[config.mk]
export PLATFORM = asap7
export DESIGN_NAME = matmul_feeder_flat
export DESIGN_NICKNAME = d
export VERILOG_FILES = /design/src/rtl/matmul_pkg.sv /design/src/rtl/matmul_feeder_if.sv /design/src/rtl/matmul_feeder_skew_select.sv /design/src/rtl/matmul_feeder.sv /design/src/flat_wrapper.sv
export SDC_FILE = /design/constraint.sdc
export NUM_CORES = 1
export LEC_CHECK = 0
export BUFFER_PORTS_ARGS = -buffer_cell BUFx4_ASAP7_75t_R
export CORE_AREA = 1 1 41.2 49.4
export CORNER = TC
export DETAILED_ROUTE_END_ITERATION = 8
export DIE_AREA = 0 0 42.2 50.4
export GPL_ROUTABILITY_DRIVEN = 0
export PLACE_DENSITY = 0.6
export SYNTH_ARGS = -nofsm -noshare
export SYNTH_HDL_FRONTEND = slang
export SYNTH_SLANG_ARGS = --single-unit
[constraint.sdc]
# times in ps, capacitances in fF
create_clock -name clk -period 350 [get_ports clk]
set_clock_uncertainty 5 [all_clocks]
set_input_delay 52.5 -clock clk [delete_from_list [all_inputs] [get_ports clk]]
set_output_delay 52.5 -clock clk [all_outputs]
set_load 5 [all_outputs]
[src/rtl/matmul_pkg.sv]
// Shared constants, state encoding and helpers for the 4x4 matmul feeder.
package matmul_pkg;

    localparam int DATA_W_DEFAULT = 32;
    localparam int N              = 4;
    localparam int CNT_W          = 4;

    // Last counter value of the data-carrying beats and of the zero-data tail.
    localparam logic [CNT_W-1:0] STREAM_LAST = 4'd7;
    localparam logic [CNT_W-1:0] FLUSH_LAST  = 4'd15;

    typedef enum logic [1:0] {
        IDLE   = 2'd0,
        START  = 2'd1,
        STREAM = 2'd2,
        FLUSH  = 2'd3
    } state_e;

    // Row-loaded mask layout: bits 3:0 are rows of A, bits 7:4 are rows of B.
    function automatic logic [2:0] mask_idx(input logic sel, input logic [1:0] row);
        return {sel, row};
    endfunction

endpackage

[src/rtl/matmul_feeder_if.sv]
// Row-load, control and array-feed bundle between a host and the feeder.
interface matmul_feeder_if #(
    parameter int DATA_W = 32
);
    logic                  load_valid;
    logic                  load_ready;
    logic                  load_sel;
    logic [1:0]            load_row;
    logic [4*DATA_W-1:0]   load_data;
    logic                  go;
    logic                  busy;
    logic                  done;
    logic                  go_err;
    logic                  input_start;
    logic [3:0]            counter;
    logic [4*DATA_W-1:0]   inA_flat;
    logic [4*DATA_W-1:0]   inB_flat;

    // Host side: loads rows, issues go, observes status and the array feed.
    modport master (
        output load_valid, load_sel, load_row, load_data, go,
        input  load_ready, busy, done, go_err, input_start, counter, inA_flat, inB_flat
    );

    // Feeder side.
    modport slave (
        input  load_valid, load_sel, load_row, load_data, go,
        output load_ready, busy, done, go_err, input_start, counter, inA_flat, inB_flat
    );
endinterface

[src/rtl/matmul_feeder_skew_select.sv]
// Per-beat diagonal skew: picks which A/B element each lane carries on a beat.
module skew_select
    import matmul_pkg::*;
#(
    parameter int DATA_W = DATA_W_DEFAULT
) (
    input  logic [CNT_W-1:0]                  beat_i,
    input  logic [N-1:0][N-1:0][DATA_W-1:0]   mat_a_i,
    input  logic [N-1:0][N-1:0][DATA_W-1:0]   mat_b_i,
    output logic [N*DATA_W-1:0]               lane_a_o,
    output logic [N*DATA_W-1:0]               lane_b_o
);

    // Lane i on beat c carries A[i][k] and B[k][i] with k = N - c + i, zero when k is out of range.
    always_comb begin
        int k;
        // NOTE: every output gets a default before the loop so no path leaves a latch behind.
        lane_a_o = '0;
        lane_b_o = '0;
        k        = 0;
        for (int i = 0; i < N; i++) begin
            k = N - int'(beat_i) + i;
            if (k >= 0 && k < N) begin
                lane_a_o[(N-1-i)*DATA_W +: DATA_W] = mat_a_i[i][k[1:0]];
                lane_b_o[(N-1-i)*DATA_W +: DATA_W] = mat_b_i[k[1:0]][i];
            end
        end
    end

endmodule

[src/rtl/matmul_feeder.sv]
// Stores A and B row by row, then streams them skewed into a 4x4 systolic array.
module matmul_feeder
    import matmul_pkg::*;
#(
    parameter int DATA_W = DATA_W_DEFAULT
) (
    input  logic            clk,
    input  logic            rst,
    matmul_feeder_if.slave  bus
);

    state_e                              state_q;
    logic [CNT_W-1:0]                    counter_q;
    logic                                start_cnt_q;
    logic                                input_start_q;
    logic                                busy_q;
    logic                                done_q;
    logic                                go_err_q;
    logic [2*N-1:0]                      mask_q;
    logic [N*DATA_W-1:0]                 in_a_q;
    logic [N*DATA_W-1:0]                 in_b_q;
    logic [N-1:0][N-1:0][DATA_W-1:0]     mat_a_q;
    logic [N-1:0][N-1:0][DATA_W-1:0]     mat_b_q;

    logic [CNT_W-1:0]                    next_beat_d;
    logic [N*DATA_W-1:0]                 lane_a;
    logic [N*DATA_W-1:0]                 lane_b;
    logic                                load_accept;

    assign load_accept = bus.load_valid && (state_q == IDLE);

    // The data registered alongside counter value c must be beat c, so the
    // skew is evaluated for the value the counter is about to take.
    assign next_beat_d = counter_q + 4'd1;

    skew_select #(.DATA_W(DATA_W)) u_skew (
        .beat_i   (next_beat_d),
        .mat_a_i  (mat_a_q),
        .mat_b_i  (mat_b_q),
        .lane_a_o (lane_a),
        .lane_b_o (lane_b)
    );

    // Matrix row storage, written only by accepted loads.
    // NOTE: the matrices carry no reset; the mask guards them, and leaving them
    // out of reset keeps them plain storage instead of a wide reset fan-out.
    always_ff @(posedge clk) begin
        if (!rst && load_accept) begin
            for (int j = 0; j < N; j++) begin
                if (bus.load_sel) begin
                    mat_b_q[bus.load_row][j] <= bus.load_data[(N-1-j)*DATA_W +: DATA_W];
                end else begin
                    mat_a_q[bus.load_row][j] <= bus.load_data[(N-1-j)*DATA_W +: DATA_W];
                end
            end
        end
    end

    // Control FSM with registered outputs; the mask is updated here so go sees its pre-load value.
    // NOTE: non-blocking assignments throughout, so every test of mask_q or
    // counter_q in this block reads the value from before this clock edge.
    always_ff @(posedge clk) begin
        if (rst) begin
            state_q       <= IDLE;
            counter_q     <= '0;
            start_cnt_q   <= 1'b0;
            input_start_q <= 1'b0;
            busy_q        <= 1'b0;
            done_q        <= 1'b0;
            go_err_q      <= 1'b0;
            mask_q        <= '0;
            in_a_q        <= '0;
            in_b_q        <= '0;
        end else begin
            done_q   <= 1'b0;
            go_err_q <= 1'b0;
            case (state_q)
                IDLE: begin
                    if (bus.go) begin
                        if (&mask_q) begin
                            state_q       <= START;
                            start_cnt_q   <= 1'b0;
                            input_start_q <= 1'b1;
                            busy_q        <= 1'b1;
                        end else begin
                            go_err_q <= 1'b1;
                        end
                    end
                    if (load_accept) begin
                        mask_q[mask_idx(bus.load_sel, bus.load_row)] <= 1'b1;
                    end
                end
                START: begin
                    if (start_cnt_q) begin
                        state_q       <= STREAM;
                        input_start_q <= 1'b0;
                        counter_q     <= next_beat_d;
                        in_a_q        <= lane_a;
                        in_b_q        <= lane_b;
                    end else begin
                        start_cnt_q <= 1'b1;
                    end
                end
                STREAM: begin
                    counter_q <= next_beat_d;
                    if (counter_q == STREAM_LAST) begin
                        state_q <= FLUSH;
                        in_a_q  <= '0;
                        in_b_q  <= '0;
                    end else begin
                        in_a_q <= lane_a;
                        in_b_q <= lane_b;
                    end
                end
                FLUSH: begin
                    if (counter_q == FLUSH_LAST) begin
                        state_q   <= IDLE;
                        counter_q <= '0;
                        busy_q    <= 1'b0;
                        done_q    <= 1'b1;
                    end else begin
                        counter_q <= next_beat_d;
                    end
                end
                default: state_q <= IDLE;
            endcase
        end
    end

    assign bus.load_ready  = (state_q == IDLE);
    assign bus.busy        = busy_q;
    assign bus.done        = done_q;
    assign bus.go_err      = go_err_q;
    assign bus.input_start = input_start_q;
    assign bus.counter     = counter_q;
    assign bus.inA_flat    = in_a_q;
    assign bus.inB_flat    = in_b_q;

endmodule
[src/flat_wrapper.sv]
// flat-port wrapper written by rule: the top's interface ports become plain ports
module matmul_feeder_flat import matmul_pkg::*;
#(
    parameter int DATA_W = DATA_W_DEFAULT
)
  (clk, rst, bus_load_valid, bus_load_sel, bus_load_row, bus_load_data, bus_go, bus_load_ready, bus_busy, bus_done, bus_go_err, bus_input_start, bus_counter, bus_inA_flat, bus_inB_flat);
  matmul_feeder_if #(.DATA_W(DATA_W)) bus_i ();
  input  logic clk;
  input  logic rst;
  input wire logic [$bits(bus_i.load_valid)-1:0] bus_load_valid;
  input wire logic [$bits(bus_i.load_sel)-1:0] bus_load_sel;
  input wire logic [$bits(bus_i.load_row)-1:0] bus_load_row;
  input wire logic [$bits(bus_i.load_data)-1:0] bus_load_data;
  input wire logic [$bits(bus_i.go)-1:0] bus_go;
  output wire logic [$bits(bus_i.load_ready)-1:0] bus_load_ready;
  output wire logic [$bits(bus_i.busy)-1:0] bus_busy;
  output wire logic [$bits(bus_i.done)-1:0] bus_done;
  output wire logic [$bits(bus_i.go_err)-1:0] bus_go_err;
  output wire logic [$bits(bus_i.input_start)-1:0] bus_input_start;
  output wire logic [$bits(bus_i.counter)-1:0] bus_counter;
  output wire logic [$bits(bus_i.inA_flat)-1:0] bus_inA_flat;
  output wire logic [$bits(bus_i.inB_flat)-1:0] bus_inB_flat;
  assign bus_i.load_valid = bus_load_valid;
  assign bus_i.load_sel = bus_load_sel;
  assign bus_i.load_row = bus_load_row;
  assign bus_i.load_data = bus_load_data;
  assign bus_i.go = bus_go;
  assign bus_load_ready = bus_i.load_ready;
  assign bus_busy = bus_i.busy;
  assign bus_done = bus_i.done;
  assign bus_go_err = bus_i.go_err;
  assign bus_input_start = bus_i.input_start;
  assign bus_counter = bus_i.counter;
  assign bus_inA_flat = bus_i.inA_flat;
  assign bus_inB_flat = bus_i.inB_flat;
  matmul_feeder #(.DATA_W(DATA_W)) u_core (.clk(clk), .rst(rst), .bus(bus_i));
endmodule
== Word-level counts from Yosys, hierarchy flattened ==
Cells that the tools add are included.

* Word-level logic and storage cells: 183
* Register bits after elaboration: 1299
* Input bits: 135
* Output and inout bits: 265

* Mux-type cells: 82
* Reductions and logical operators: 24
* Bitwise logic cells: 4
* $lt $le $gt $ge: 16
* Eq/ne operators: 10
* $add $sub $neg: 5

{| class="wikitable"
|+ Operator list
! operator !! number
|-
| 2-to-1 mux 512 bit || 14
|-
| bitwise mux 512 bit || 8
|-
| binary-select mux 128 bit (select 2 bit) || 4
|-
| demux 128 bit (select 2 bit) || 4
|-
| 2-to-1 mux 128 bit || 6
|-
| one-hot mux 128 bit (2 select lines) || 2
|-
| 2-to-1 mux 32 bit || 14
|-
| binary-select mux 32 bit (select 2 bit) || 4
|-
| 2-to-1 mux 96 bit || 2
|-
| >= comparator 32 x 1 -> 1 bit (second input constant) || 4
|-
| less-than comparator 32 x 4 -> 1 bit (second input constant) || 4
|-
| 2-to-1 mux 64 bit || 2
|-
| adder 32 x 3 -> 32 bit (second input constant) || 2
|-
| adder 32 x 2 -> 32 bit (second input constant) || 1
|-
| less-than comparator 2 x 3 -> 1 bit (second input constant) || 5
|-
| one-hot mux 4 bit (3 select lines) || 1
|-
| 2-to-1 mux 2 bit || 5
|-
| 2-to-1 mux 1 bit || 9
|-
| logical AND 1 bit || 8
|-
| 2-to-1 mux 4 bit || 2
|-
| inequality test 2 x 1 -> 1 bit (second input constant) || 4
|-
| OR 8 bit || 1
|-
| one-hot mux 2 bit (4 select lines) || 1
|-
| AND reduction 4 bit || 2
|-
| 23 further kinds || 32
|}

== Longest topological paths before layout ==
Gate-level depths: netlist (run 1).

* Word-level depth: 15
* Gate-level depth with buffers: 9
* Depth with buffers taken out: 5

== Modules after synthesis ==
Synthesis (run 1) repeated with hierarchy kept, for this count alone.

* Cell total of the unflattened synthesis: 6972
* Area, all modules: 901.729 µm²

{| class="wikitable"
|+ Modules (own cells, without submodules)
! module !! seq. area each (µm²) !! cells an instance !! times used !! area each (µm²)
|-
| matmul_feeder || 378.788 || 5285 || 1 || 715.382
|-
| skew_select || 0.000 || 1687 || 1 || 186.347
|}

== Least setup slack after synthesis (run 1) ==
No wires, ideal clock.

* Kind: reg-to-reg
* Start point: register u_core.state_q[0]
* End point: register u_core.in_a_q[63] (netlist: u_core.bus.inA_flat[63])
* Setup time: 17.4 ps
* Slack: 62.8 ps
* Arrival time: 264.8 ps
* Period minus slack after synthesis: 287.2 ps
* Cell stages (with the launch flop): 9
* Data required time: 327.6 ps
* Path buffers: 4
* Cells stage by stage: DFFHQNx1 > BUFx4f > OR3x1 > BUFx6f > AO221x2 > BUFx12f > BUFx12f > OAI22x1 > AND2x2

* Word-level cells in the longest chain between the ends: 3
* Elaborated cells on any way between the ends: 6
* Those cells by class: eq/ne (3); mux (1); reduce/logical (2)

{| class="wikitable"
|+ RTL lines
! item !! line !! RTL
|-
| from (decl) || matmul_feeder.sv:12 || <nowiki>state_e state_q;</nowiki>
|-
| from (signal assigned) || matmul_feeder.sv:64 || <nowiki>state_q <= IDLE;</nowiki>
|-
| from (signal assigned) || matmul_feeder.sv:81 || <nowiki>state_q <= START;</nowiki>
|-
| from (signal assigned) || matmul_feeder.sv:95 || <nowiki>state_q <= STREAM;</nowiki>
|-
| equality test 2 x 1 -> 1 bit / equality test 2 bit (equally long branches) || matmul_feeder.sv:77 || <nowiki>case (state_q)</nowiki>
|-
| inequality test 2 x 1 -> 1 bit (no source line) / nonzero test 2 bit (equally long branches) || n/a ||
|-
| AND reduction 2 bit (no source line) || n/a ||
|-
| to (signal assigned) || matmul_feeder.sv:98 || <nowiki>in_a_q <= lane_a;</nowiki>
|-
| to (signal assigned) || matmul_feeder.sv:111 || <nowiki>in_a_q <= lane_a;</nowiki>
|-
| to (decl) || matmul_feeder.sv:20 || <nowiki>logic [N*DATA_W-1:0] in_a_q;</nowiki>
|}

Several ways; a longest one is shown, not always the timed one.
A chain may end at the register's enable or synchronous reset.

== Final worst setup path (run 1) ==
* Start point: register u_core.counter_q[1] (netlist: u_core.bus.counter[1])
* End point: register u_core.in_b_q[21] (netlist: u_core.bus.inB_flat[21])

* Word-level cells in the longest chain between the ends: 8
* Elaborated cells on any way between the ends: 13
* Those cells by class: add/sub (3); order compare (2); eq/ne (1); mux (6); reduce/logical (1)

{| class="wikitable"
|+ RTL lines
! item !! line !! RTL
|-
| from (decl) || matmul_feeder.sv:13 || <nowiki>logic [CNT_W-1:0] counter_q;</nowiki>
|-
| from (signal assigned) || matmul_feeder.sv:97 || <nowiki>counter_q <= next_beat_d;</nowiki>
|-
| from (signal assigned) || matmul_feeder.sv:105 || <nowiki>counter_q <= next_beat_d;</nowiki>
|-
| from (signal assigned) || matmul_feeder.sv:122 || <nowiki>counter_q <= next_beat_d;</nowiki>
|-
| adder 4 x 1 -> 4 bit || matmul_feeder.sv:34 || <nowiki>assign next_beat_d = counter_q + 4'd1;</nowiki>
|-
| subtractor 3 x 4 -> 5 bit || matmul_feeder_skew_select.sv:22 || <nowiki>k = N - int'(beat_i) + i;</nowiki>
|-
| adder 32 x 3 -> 32 bit || matmul_feeder_skew_select.sv:22 ||
|-
| >= comparator 32 x 1 -> 1 bit (tied with other cells) || matmul_feeder_skew_select.sv:23 || <nowiki>if (k >= 0 && k < N) begin</nowiki>
|-
| logical AND 1 bit / 2-to-1 mux 128 bit (equally long branches) || matmul_feeder_skew_select.sv:23, matmul_feeder_skew_select.sv:25 ||
|-
| 2-to-1 mux 32 bit || matmul_feeder_skew_select.sv:23 ||
|-
| 2-to-1 mux 128 bit, on equally long branches || matmul_feeder.sv:106, matmul_feeder.sv:94 ||
|-
| one-hot mux 128 bit (2 select lines) (*) || matmul_feeder.sv:77 ||
|-
| to (signal assigned) || matmul_feeder.sv:99 || <nowiki>in_b_q <= lane_b;</nowiki>
|-
| to (signal assigned) || matmul_feeder.sv:112 || <nowiki>in_b_q <= lane_b;</nowiki>
|-
| to (decl) || matmul_feeder.sv:21 || <nowiki>logic [N*DATA_W-1:0] in_b_q;</nowiki>
|}

Every way passes the cells marked *; elsewhere a longest branch is shown, timed or not. The select of a mux whose other input is x is not followed.

==> summary.md, run 1 <==
| Metric | Value |
|---|---|
| Status | `finished, violations left` |
| Violated checks | `setup timing` |
| Yosys cell types | `38` |
| Top cells by count, synth | `1299 x DFFHQNx1, 821 x AO21x1, 784 x INVx1, 768 x NOR2x1, 719 x AND2x2` |
| DRT iter0 DRCs | `1547` |
| Synth warnings | `1` |
| Async S/R FF share, synth | `0` |
| Fraction of synthesized cell area in xor and xnor cells | `0.000379` |
| Post-Synthesis Cells | `6493` |
| Post-synth top area share | `0.447` |
| Syn Nets | `around 6.6k` |
| Unrepaired setup endpoints after global routing | `true` |
| Die H | `50.4 um` |
| Clk sinks | `approximately 1.3k` |
| CP Class | `flip-flop to flip-flop` |
| Layout cell share with drive strength beyond 1 | `0.365` |
| Worst setup margin | `-32.8 ps` |
| First-pass GRT wire length | `34200 um` |
| Cell repeated most along the worst path | `BUFx24` |
| CP arrival | `between 400 and 500 ps` |
| Simple-gate share of the synthesized area | `0.221` |
| Layout net count | `between 7k and 8k` |
| Clk root buf | `BUFx16f` |
| Largest stage delay on the critical path | `83 ps` |
| Post-DRT Antenna Nets | `0` |
| Crit path cell chain | `BUFx24 > BUFx24 > NAND2x2 > OA211x2 > NOR2x1 > OAI22x1 > AND2x2` |
| Worst slew margin | `0.0845` |
| Antenna Cells | `0` |
| Gr usage total | `0.135` |
| Via Count | `around 60k` |
| Vias/cell | `7.93` |
| Placed Area | `877 um^2` |
| Crit-path max FO | `79` |
| Vias in the first global route | `50.4k` |
| Clk slew on worst S/H paths | `21 ps` |
| Leakage | `between 0.9 and 1 uW` |
| TritonRoute pass-1 iters | `6` |
| Post-synth top flop | `DFFHQNx1` |
| Worst path slowest cell | `DFFHQNx3` |
| Io pins | `400` |
| Synth Register Bits | `roughly 1.3k` |
| Num CTS Buffers | `70` |
| Count leader, synth | `DFFHQNx1` |
| Max_cap viols | `0` |
| CP startpoint kind | `flip-flop` |
| DRT Wirelength | `24800 um` |
| Setup violations, final | `112` |
| CTS tree | `built` |
| VDD IR-drop max | `5.85 mV` |
| Final hold vios | `0` |
| Post-DP HPWL | `approximately 16000 um` |
| Gr ovfl total | `0` |
| Worst Tran Pin Value | `between 200 and 300 ps` |
| Pin count of the biggest net entering global routing | `122` |
| Die Area | `2130 um^2` |
| Largest family of logic cells by synthesized area | `compound AO/OA/AOI/OAI gates` |
| Critical path required time | `about 420 ps` |
| Total core area | `around 1900 um^2` |
| Cell Area, Synth | `847 um^2` |
| Placement Rows | `178` |
| Max frequency | `around 2600 MHz` |
| DIE WIDTH | `42.2 um` |
| Setup TNS | `-1230 ps` |
| Final Max Tran Viols | `0` |
| Area delta synth->final | `10.9%` |
| Register area share after synthesis | `0.447` |
| H-Tree Depth | `3` |
| CTS Buffer Depth | `3` |
| WHS | `15.0 ps` |
| Post-synthesis compound-gate area fraction | `0.228` |
| Initial Utilization | `0.439` |
| Final instance area | `about 940 um^2` |
| Skew-Pair Late Insertion Delay | `100 ps` |
| Final period util | `1.09` |
| CP endpoint kind | `flip-flop` |
| Wirelength per Cell | `3.31 um` |
| PD cells | `13500 nW/um^2` |
| Top area cells in the synthesized netlist | `DFFHQNx1 45%, AO21x1 8.5%, NOR2x1 7.9%, AND2x2 7.4%, OA211x2 7.1%` |
| # DRC | `0` |
| Min Clock Period, post-route | `383 ps` |
| Leading area contributor after synthesis | `DFFHQNx1` |
| Post-Syn Area per Cell | `0.130 um^2` |
| Adder-cell area share of the yosys netlist | `0` |
| IO Port Bufs | `399` |
| Hold WC Path Type | `primary input to flip-flop` |
| Filler cells | `9601` |
[repair_timing]
item                       in CTS  in global routing
pin swaps                       0                 20
gates cloned                    0                  2
resized for setup               1                 45
setup buffers                   1                  8
setup endpoints to repair       1                200
hold buffers                  270                  0
hold endpoints to repair      787                  0
[layout by cell type (no fill, tap or decap), types with 4 or more instances in the layout]
| master | synthesis | routed |
|---|---|---|
| AND2x2 | 719 | 706 |
| AND2x4 | 50 | 63 |
| AND5x1 | 4 | 4 |
| AO21x1 | 821 | 821 |
| AO21x2 | 205 | 205 |
| BUFx10 | 0 | 25 |
| BUFx16f | 4 | 10 |
| BUFx2 | 234 | 281 |
| BUFx24 | 0 | 76 |
| BUFx3 | 92 | 103 |
| BUFx4 | 0 | 398 |
| BUFx4f | 17 | 14 |
| BUFx6f | 101 | 104 |
| DFFHQNx1 | 1299 | 1295 |
| INVx1 | 784 | 783 |
| INVx3 | 0 | 7 |
| NAND2x1 | 518 | 502 |
| NAND2x2 | 2 | 18 |
| NOR2x1 | 768 | 768 |
| OA211x2 | 515 | 515 |
| OA21x2 | 4 | 4 |
| OAI21x1 | 10 | 10 |
| OAI22x1 | 256 | 256 |
| OR2x2 | 4 | 4 |
| OR3x1 | 13 | 12 |
| OR4x1 | 5 | 5 |
[through the flow]
| step | util | std cells | setup WS, ps | total power, uW |
|---|---|---|---|---|
| CTS | 0.485 | 7465 | 7.98 | 12600 |
| detailed placement | 0.455 | 7071 | 8.81 | 8720 |
| global route | 0.487 | 7476 | -32.1 | 12900 |
| floorplan | - | 6493 | 62.8 | 8370 |
| global placement | 0.455 | 7071 | 12.2 | 8710 |
| finish | 0.487 | 7476 | -32.8 | 12600 |
[path summary, 6_finish.rpt]
kind / endpoint / slack [ps] / cells past startpoint / start
min reg2reg: u_core.mask_q[0] / 47 / 1 / u_core.mask_q[0]
max reg2reg: u_core.bus.inB_flat[21] / -33 / 7 / u_core.bus.counter[1]
max: u_core.bus.inB_flat[21] / -33 / 7 / u_core.bus.counter[1]
min: u_core.mask_q[1] / 15 / 4 / bus_load_row[1]
[report_power, final]
group	internal (uW)	total (uW)	switching, uW
Combinational	1330	2420	1090
Sequential	5770	6260	490
Clock	2340	3950	1610
[state kept, by name (all words and copies together) (netlist names)]
signal                  cells
u_core.bus.input_start      1
u_core.bus.inB_flat       128
u_core.bus.busy             1
u_core.mat_a_q            512
u_core.mat_b_q            512
u_core.bus.counter          4
u_core.bus.inA_flat       128
u_core.state_q              2
u_core.start_cnt_q          1
u_core.bus.done             1
u_core.mask_q               8
u_core.bus.go_err           1
[critical path: cells and delay by family, from the launching register on]
family	cells	cell delay (ps)
buf+inv	2	89
flops	1	83
simple gates	3	70
compound gates	2	47
[kinds of logic after synthesis]
logic type | Yosys count
AND/OR/NAND/NOR | 2096
flip-flops | 1299
AO/OA/AOI/OAI | 1818
buffers and inverters | 1278
XOR/XNOR | 2
[final cells by class]
class	instances	area [um^2]	share of cell area
inverters	789	34.7	0.0370
clock buffers	112	36.8	0.0392
clock inverters	12	1.63	0.00174
flip-flops and latches	1299	379	0.403
multi-input cells	3916	382	0.406
repair buffers	902	92.4	0.0984
well taps	446	13.0	0.0138
[routing by layer]
layer,track usage,vias to the layer above,routed length [um]
M1,-,21867,-
M2,0.313,33573,9470
M3,0.287,3424,12400
M4,0.0304,392,2310
M5,0.0223,2,530
M6,0,2,0
M7,0.00101,-,21
No activity file was read; power rests on OpenSTA's default activity.
==> inputs of run 2 (changes only) <==
--- a/config.mk
+++ b/config.mk
@@ -8,6 +8,7 @@
 export BUFFER_PORTS_ARGS = -buffer_cell BUFx4_ASAP7_75t_R
 export CORE_AREA = 1 1 41.2 49.4
 export CORNER = TC
+export CTS_BUF_LIST = BUFx2_ASAP7_75t_R BUFx4_ASAP7_75t_R BUFx8_ASAP7_75t_R
 export DETAILED_ROUTE_END_ITERATION = 8
 export DIE_AREA = 0 0 42.2 50.4
 export GPL_ROUTABILITY_DRIVEN = 0
==> summary.md, run 2 (same netlist as run 1, synthesis figures left out) <==
| Metric | Value |
|---|---|
| Vias in the first global route | `51.7k (+2.6%)` |
| Status | `finished, violations left` |
| Initial Utilization | `0.439 (unchanged)` |
| CP Class | `flip-flop to flip-flop` |
| Buf+Inv Stages, Crit Path | `2 (unchanged)` |
| Area delta synth->final | `11.9%` |
| Post-DP HPWL | `16100 um (unchanged)` |
| Placement Rows | `178 (unchanged)` |
| Filler cells | `9718 (+1.2%)` |
| Gr usage total | `0.148 (+0.0130)` |
| Min Clock Period, post-route | `361 ps (-22.1 ps)` |
| Worst path slowest cell | `DFFHQNx3` |
| Multi-input logic area | `381 um^2 (-0.23%)` |
| Final Power | `12500 uW (-1.2%)` |
| H-Tree Depth | `4 (+1)` |
| # DRC | `0 (unchanged)` |
| Num CTS Buffers | `156 (+120%)` |
| TritonRoute pass-1 iters | `5 (-1)` |
| Crit-path max FO | `57 (-28%)` |
| CTS tree | `built` |
| PD cells | `13200 nW/um^2 (-2.1%)` |
| CP startpoint kind | `flip-flop` |
| Vias/cell | `7.98 (+0.63%)` |
| Gr ovfl total | `0 (unchanged)` |
| Violated checks | `setup timing` |
| CP arrival | `453 ps (-5 ps)` |
| Skew-Pair Late Insertion Delay | `114 ps (+15 ps)` |
| Via Count | `61.5k (+3.8%)` |
| Layout net count | `7285 (+2.4%)` |
| Final period util | `1.03 (-0.0632)` |
| Unrepaired setup endpoints after global routing | `true` |
| Clk sinks | `1299 (unchanged)` |
| Clk root buf | `BUFx8` |
| Final Max Tran Viols | `0 (unchanged)` |
| First-pass GRT wire length | `36800 um (+7.4%)` |
| FF+latch area | `379 um^2 (unchanged)` |
| Sum of routed wire segments on M2 | `9740 um (+2.9%)` |
| Die H | `50.4 um (unchanged)` |
| M4 wire length | `3110 um (+34%)` |
| Crit path cell chain | `BUFx24 > BUFx12f > NAND2x1 > OA211x2 > NOR2x1 > OAI22x1 > AND2x2` |
| Worst setup margin | `-10.6 ps (+22.1 ps)` |
| Worst slew margin | `0.187 (+0.103)` |
| Pin count of the biggest net entering global routing | `114 (-6.6%)` |
| Pre-CTS setup slack | `8.81 ps (unchanged)` |
| Most frequent cells in the layout | `1295 x DFFHQNx1, 821 x AO21x1, 783 x INVx1` |
| Final hold vios | `0 (unchanged)` |
| Setup TNS | `-178 ps (+1052 ps)` |
| Max_cap viols | `0 (unchanged)` |
| Critical path required time | `442 ps (+17 ps)` |
| IO Port Bufs | `399 (unchanged)` |
| WHS | `15.1 ps (+0.170 ps)` |
| Clk slew on worst S/H paths | `16 ps (-6 ps)` |
| Wirelength per Cell | `3.53 um (+6.6%)` |
| DIE WIDTH | `42.2 um (unchanged)` |
| Total core area | `1930 um^2 (unchanged)` |
| DRT iter0 DRCs | `1530 (-1.1%)` |
| Die Area | `2130 um^2 (unchanged)` |
| VDD IR-drop max | `4.48 mV (-23%)` |
| Layout cell share with drive strength beyond 1 | `0.385 (+0.0198)` |
| Leakage | `0.937 uW (about the same)` |
| CTS Buffer Depth | `3 (unchanged)` |
| Antenna Cells | `0 (unchanged)` |
| DR WL M3 | `13400 um (+8.2%)` |
| DRT Wirelength | `27200 um (+9.9%)` |
| Worst Tran Pin Value | `260 ps (-32.9 ps)` |
| Io pins | `400 (unchanged)` |
| CP endpoint kind | `flip-flop` |
| Post-DRT Antenna Nets | `0 (unchanged)` |
| Setup violations, final | `56 (-50%)` |
| Commonest non-fill, non-tap cell in the layout | `DFFHQNx1` |
| Cell family with most CP delay | `buffers and inverters` |
| Biggest regs | `u_core.mat_a_q x512, u_core.mat_b_q x512` |
| Max frequency | `2770 MHz (+6.1%)` |
| Largest stage delay on the critical path | `82 ps (-2 ps)` |
| Hold WC Path Type | `primary input to flip-flop` |
==> run 2: changes by cell type in the layout (fill, tap and decap cells not counted), moves of 3 or more <==
cell | before | now
BUFx2 | 281 | 404
NAND2x1 | 502 | 506
BUFx8 | 0 | 202
BUFx16f | 10 | 5
BUFx24 | 76 | 10
BUFx10 | 25 | 11
BUFx4f | 14 | 1
INVx2 | 3 | 10
AND2x4 | 63 | 52
NAND2x2 | 18 | 14
AND2x2 | 706 | 717
BUFx6f | 104 | 100
INVx4 | 2 | 5
==> run 2: power by group <==
group | switching, uW | internal [uW]
clock | 1650 | 2100
combinational | 1130 | 1340
sequential | 490 | 5780
==> run 2: routing by layer <==
metal  vias up  part of all wire  global-route usage
M1       22273                 -                   -
M2       34506              0.36               0.330
M3        4117              0.49               0.310
M4         586              0.11              0.0466
M5          15             0.033              0.0329
M6           4           0.00055                   0
M7           -                 0                   0
==> run 2: area by class of cell <==
| type | count | area share |
|---|---|---|
| Timing Repair Buffer | 988 | 0.105 |
| Tap cell | 446 | 0.0137 |
| Multi-Input combinational cell | 3916 | 0.402 |
| Clock inverter | 23 | 0.00214 |
| Inverter | 789 | 0.0366 |
| Sequential cell | 1299 | 0.400 |
| Clock buffer | 249 | 0.0409 |
==> run 2: final timing paths <==
check / start / to / slack, ps / cells after the start
max: u_core.bus.counter[1] / u_core.bus.inB_flat[45] / -11 / 7
min: bus_load_data[11] / u_core.mat_b_q[491] / 15 / 4
max reg2reg: u_core.bus.counter[1] / u_core.bus.inB_flat[45] / -11 / 7
min reg2reg: u_core.mask_q[0] / u_core.mask_q[0] / 47 / 1
==> run 2: timing repair <==
action                     4_1_cts  5_1_grt
hold endpoints to repair      1038        0
pin swaps                        0        5
hold buffers                   357        0
gates cloned                     1        3
setup buffers                    1        5
setup endpoints to repair        1      139
gates resized for setup          2       24
==> run 2: stage by stage <==
step            util  instances  instance area, um^2
2_1_floorplan      -       6493                  847
3_3_place_gp   0.455       7071                  877
3_5_place_dp   0.455       7071                  877
4_1_cts        0.490       7701                  944
5_1_grt        0.491       7710                  948
6_report       0.491       7710                  948
==> run 2: tightest hold or removal path, stage by stage <==
cell and delay (ps):
BUFx2 15, BUFx4 33, AND2x2 27, AO21x1 17
==> inputs of run 3 (changes only) <==
--- a/config.mk
+++ b/config.mk
@@ -12,7 +12,7 @@
 export DETAILED_ROUTE_END_ITERATION = 8
 export DIE_AREA = 0 0 42.2 50.4
 export GPL_ROUTABILITY_DRIVEN = 0
-export PLACE_DENSITY = 0.6
+export PLACE_DENSITY = 0.67
 export SYNTH_ARGS = -nofsm -noshare
 export SYNTH_HDL_FRONTEND = slang
 export SYNTH_SLANG_ARGS = --single-unit
==> summary.md, run 3 (same netlist as run 1, synthesis figures left out) <==
| Metric | Value |
|---|---|
| Post-DRT Antenna Nets | `0 (unchanged)` |
| Layout cell share with drive strength beyond 1 | `0.380 (-0.00447)` |
| Setup TNS | `0 ps (+178 ps)` |
| Worst Reg-to-Reg Cells | `7 (unchanged)` |
| Clk root buf | `BUFx8` |
| Final Max Tran Viols | `0 (unchanged)` |
| Psw | `3200 uW (-1.8%)` |
| Wirelength per Cell | `3.38 um (-4.3%)` |
| Clk slew on worst S/H paths | `16 ps (about the same)` |
| Total core area | `1930 um^2 (unchanged)` |
| Area delta synth->final | `10.8%` |
| Clock group share of total power | `0.290 (-0.010)` |
| H-Tree Depth | `4 (unchanged)` |
| Via Count | `61.2k (-0.43%)` |
| CTS tree | `built` |
| M4 wire length | `3360 um (+8.3%)` |
| PD cells | `13100 nW/um^2 (-0.78%)` |
| Initial Utilization | `0.439 (unchanged)` |
| Post-route non-filler standard cell count | `7677 (-0.43%)` |
| Sum of routed wire segments on M2 | `8920 um (-8.5%)` |
| Net Sw Frac | `0.261 (-0.000420)` |
| CP endpoint kind | `flip-flop` |
| Worst Tran Pin Value | `281 ps (+20.9 ps)` |
| Die Area | `2130 um^2 (unchanged)` |
| DRT iter0 DRCs | `1443 (-5.7%)` |
| Vias in the first global route | `51.7k (+0.15%)` |
| Reg2reg setup slack | `0.8 ps (+11 ps)` |
| Crit-path max FO | `53 (-7.0%)` |
| Final hold vios | `0 (unchanged)` |
| Gr ovfl total | `0 (unchanged)` |
| Pin count of the biggest net entering global routing | `114 (unchanged)` |
| Critical path required time | `439 ps (-3 ps)` |
| Vias/cell | `7.98 (about the same)` |
| DRT Wirelength | `25900 um (-4.7%)` |
| Gr usage total | `0.142 (-0.00638)` |
| Status | `finished clean` |
| VDD IR-drop max | `5.44 mV (+21%)` |
| Worst r2r dst | `u_core.bus.inB_flat[23]` |
| Register share of total power | `0.511 (+0.008)` |
| Commonest non-fill, non-tap cell in the layout | `DFFHQNx1` |
| DIE WIDTH | `42.2 um (unchanged)` |
| Antenna Cells | `0 (unchanged)` |
| Layout net count | `7256 (-0.40%)` |
| Critical R2R Launch | `u_core.bus.counter[1]` |
| Io pins | `400 (unchanged)` |
| Placement Rows | `178 (unchanged)` |
| Leakage | `0.914 uW (-2.4%)` |
| Max_cap viols | `0 (unchanged)` |
| Unrepaired setup endpoints after global routing | `false` |
| First-pass GRT wire length | `35600 um (-3.2%)` |
| Inst Count DP | `7059 (-0.17%)` |
| Hold WC Path Type | `primary input to flip-flop` |
| Worst Hold Launch | `bus_load_data[111]` |
| CP arrival | `438 ps (-14 ps)` |
| Die H | `50.4 um (unchanged)` |
| Filler cells | `9534 (-1.9%)` |
| WHS Path Cells | `4 (unchanged)` |
| Max frequency | `2860 MHz (+3.3%)` |
| Most frequent cells in the layout | `1296 x DFFHQNx1, 821 x AO21x1, 782 x INVx1` |
| CP Class | `flip-flop to flip-flop` |
| # DRC | `0 (unchanged)` |
| Biggest regs | `u_core.mat_a_q x512, u_core.mat_b_q x512` |
| Worst slew margin | `0.122 (-0.0655)` |
| Num CTS Buffers | `152 (-2.6%)` |
| Power Internal | `9070 uW (-1.6%)` |
| Clk sinks | `1299 (unchanged)` |
| Setup violations, final | `0 (-100%)` |
| Min Clock Period, post-route | `349 ps (-11.4 ps)` |
| IO Port Bufs | `399 (unchanged)` |
| CP startpoint kind | `flip-flop` |
| DR WL M3 | `13000 um (-3.2%)` |
| Skew-Pair Late Insertion Delay | `112 ps (-3 ps)` |
| Hold endpoint | `u_core.mat_b_q[15]` |
| Final period util | `0.998 (-0.0325)` |
| Post-DP HPWL | `15800 um (-1.9%)` |
| Gate power share | `0.199 (about the same)` |
| CTS Buffer Depth | `3 (unchanged)` |
| TritonRoute pass-1 iters | `4 (-1)` |
==> run 3: cell types whose count changed in the layout (fill, tap and decap cells not counted), moves of 3 or more <==
cell and delta:
BUFx8 -20, BUFx3 -14, BUFx16f -5, BUFx24 -7, BUFx10 -4, INVx3 -3, NAND2x2 -12, BUFx2 +11
NAND2x1 +12, BUFx6f +13
==> run 3: area by class of cell <==
class,count,area [um^2],share of cell area
clock inverter,18,2.19,0.00233
clock buffer,246,36.5,0.0389
sequential,1299,379,0.404
tap,446,13.0,0.0139
inverter,789,34.7,0.0370
timing repair buffer,963,93.6,0.0997
multi-input combinational,3916,380,0.405
==> run 3: through the flow <==
| step | area [um^2] | utilization | hold WS (ps) | power [uW] | worst slack [ps] |
|---|---|---|---|---|---|
| floorplan | 847 | - | 44.9 | 8370 | 62.8 |
| finish | 939 | 0.487 | 12.2 | 12300 | 0.767 |
| CTS | 938 | 0.486 | 0.0209 | 12200 | 4.15 |
| global placement | 874 | 0.453 | 46.4 | 8680 | 10.6 |
| global route | 939 | 0.487 | 0.218 | 12600 | 1.85 |
| detailed placement | 874 | 0.453 | 46.7 | 8700 | 12.3 |
==> run 3: routing by layer <==
metal  track usage  up-vias  share of wire
M5          0.0251        4          0.024
M1               -    22211              -
M7               0        -              0
M6               0        0              0
M4          0.0481      516           0.13
M2           0.311    34193           0.34
M3           0.302     4312           0.50
==> run 3: timing repair <==
item / CTS / global route
cloned: 0 / 0
hold buffers: 351 / 0
pin swaps: 0 / 1
resized for setup: 1 / 2
endpoints found under the setup margin: 2 / 6
setup buffers: 1 / 0
hold endpoints to repair: 1028 / 0
==> run 3: worst max path at each step <==
stage / startpoint / end / slack (ps) / cells after the start
4_1_cts: u_core.state_q[1] / bus_load_ready / 4 / 3
3_3_place_gp: u_core.bus.counter[0] / u_core.bus.inA_flat[4] / 11 / 6
2_1_floorplan: u_core.state_q[0] / u_core.bus.inA_flat[63] / 63 / 8
6_report: u_core.bus.counter[1] / u_core.bus.inB_flat[23] / 0.8 / 7
3_5_place_dp: u_core.bus.counter[0] / u_core.bus.inA_flat[4] / 12 / 6
5_1_grt: u_core.bus.counter[1] / u_core.bus.inA_flat[91] / 2 / 7
==> run 3: power by group through the flow <==
stage / Clock, uW / Combinational [uW] / Sequential (uW)
floorplan: 0 / 2000 / 6370
global placement: 0 / 2270 / 6400
detailed placement: 0 / 2290 / 6410
CTS: 3550 / 2420 / 6270
global route: 3700 / 2550 / 6310
finish: 3560 / 2440 / 6270
==> run 3: critical path: stages, from the launching register on <==
cell and delay, ps:
DFFHQNx3 87, BUFx6f 38, BUFx12f 41, NAND2x1 29, OA211x2 31, NOR2x1 12, OAI22x1 15, AND2x2 25
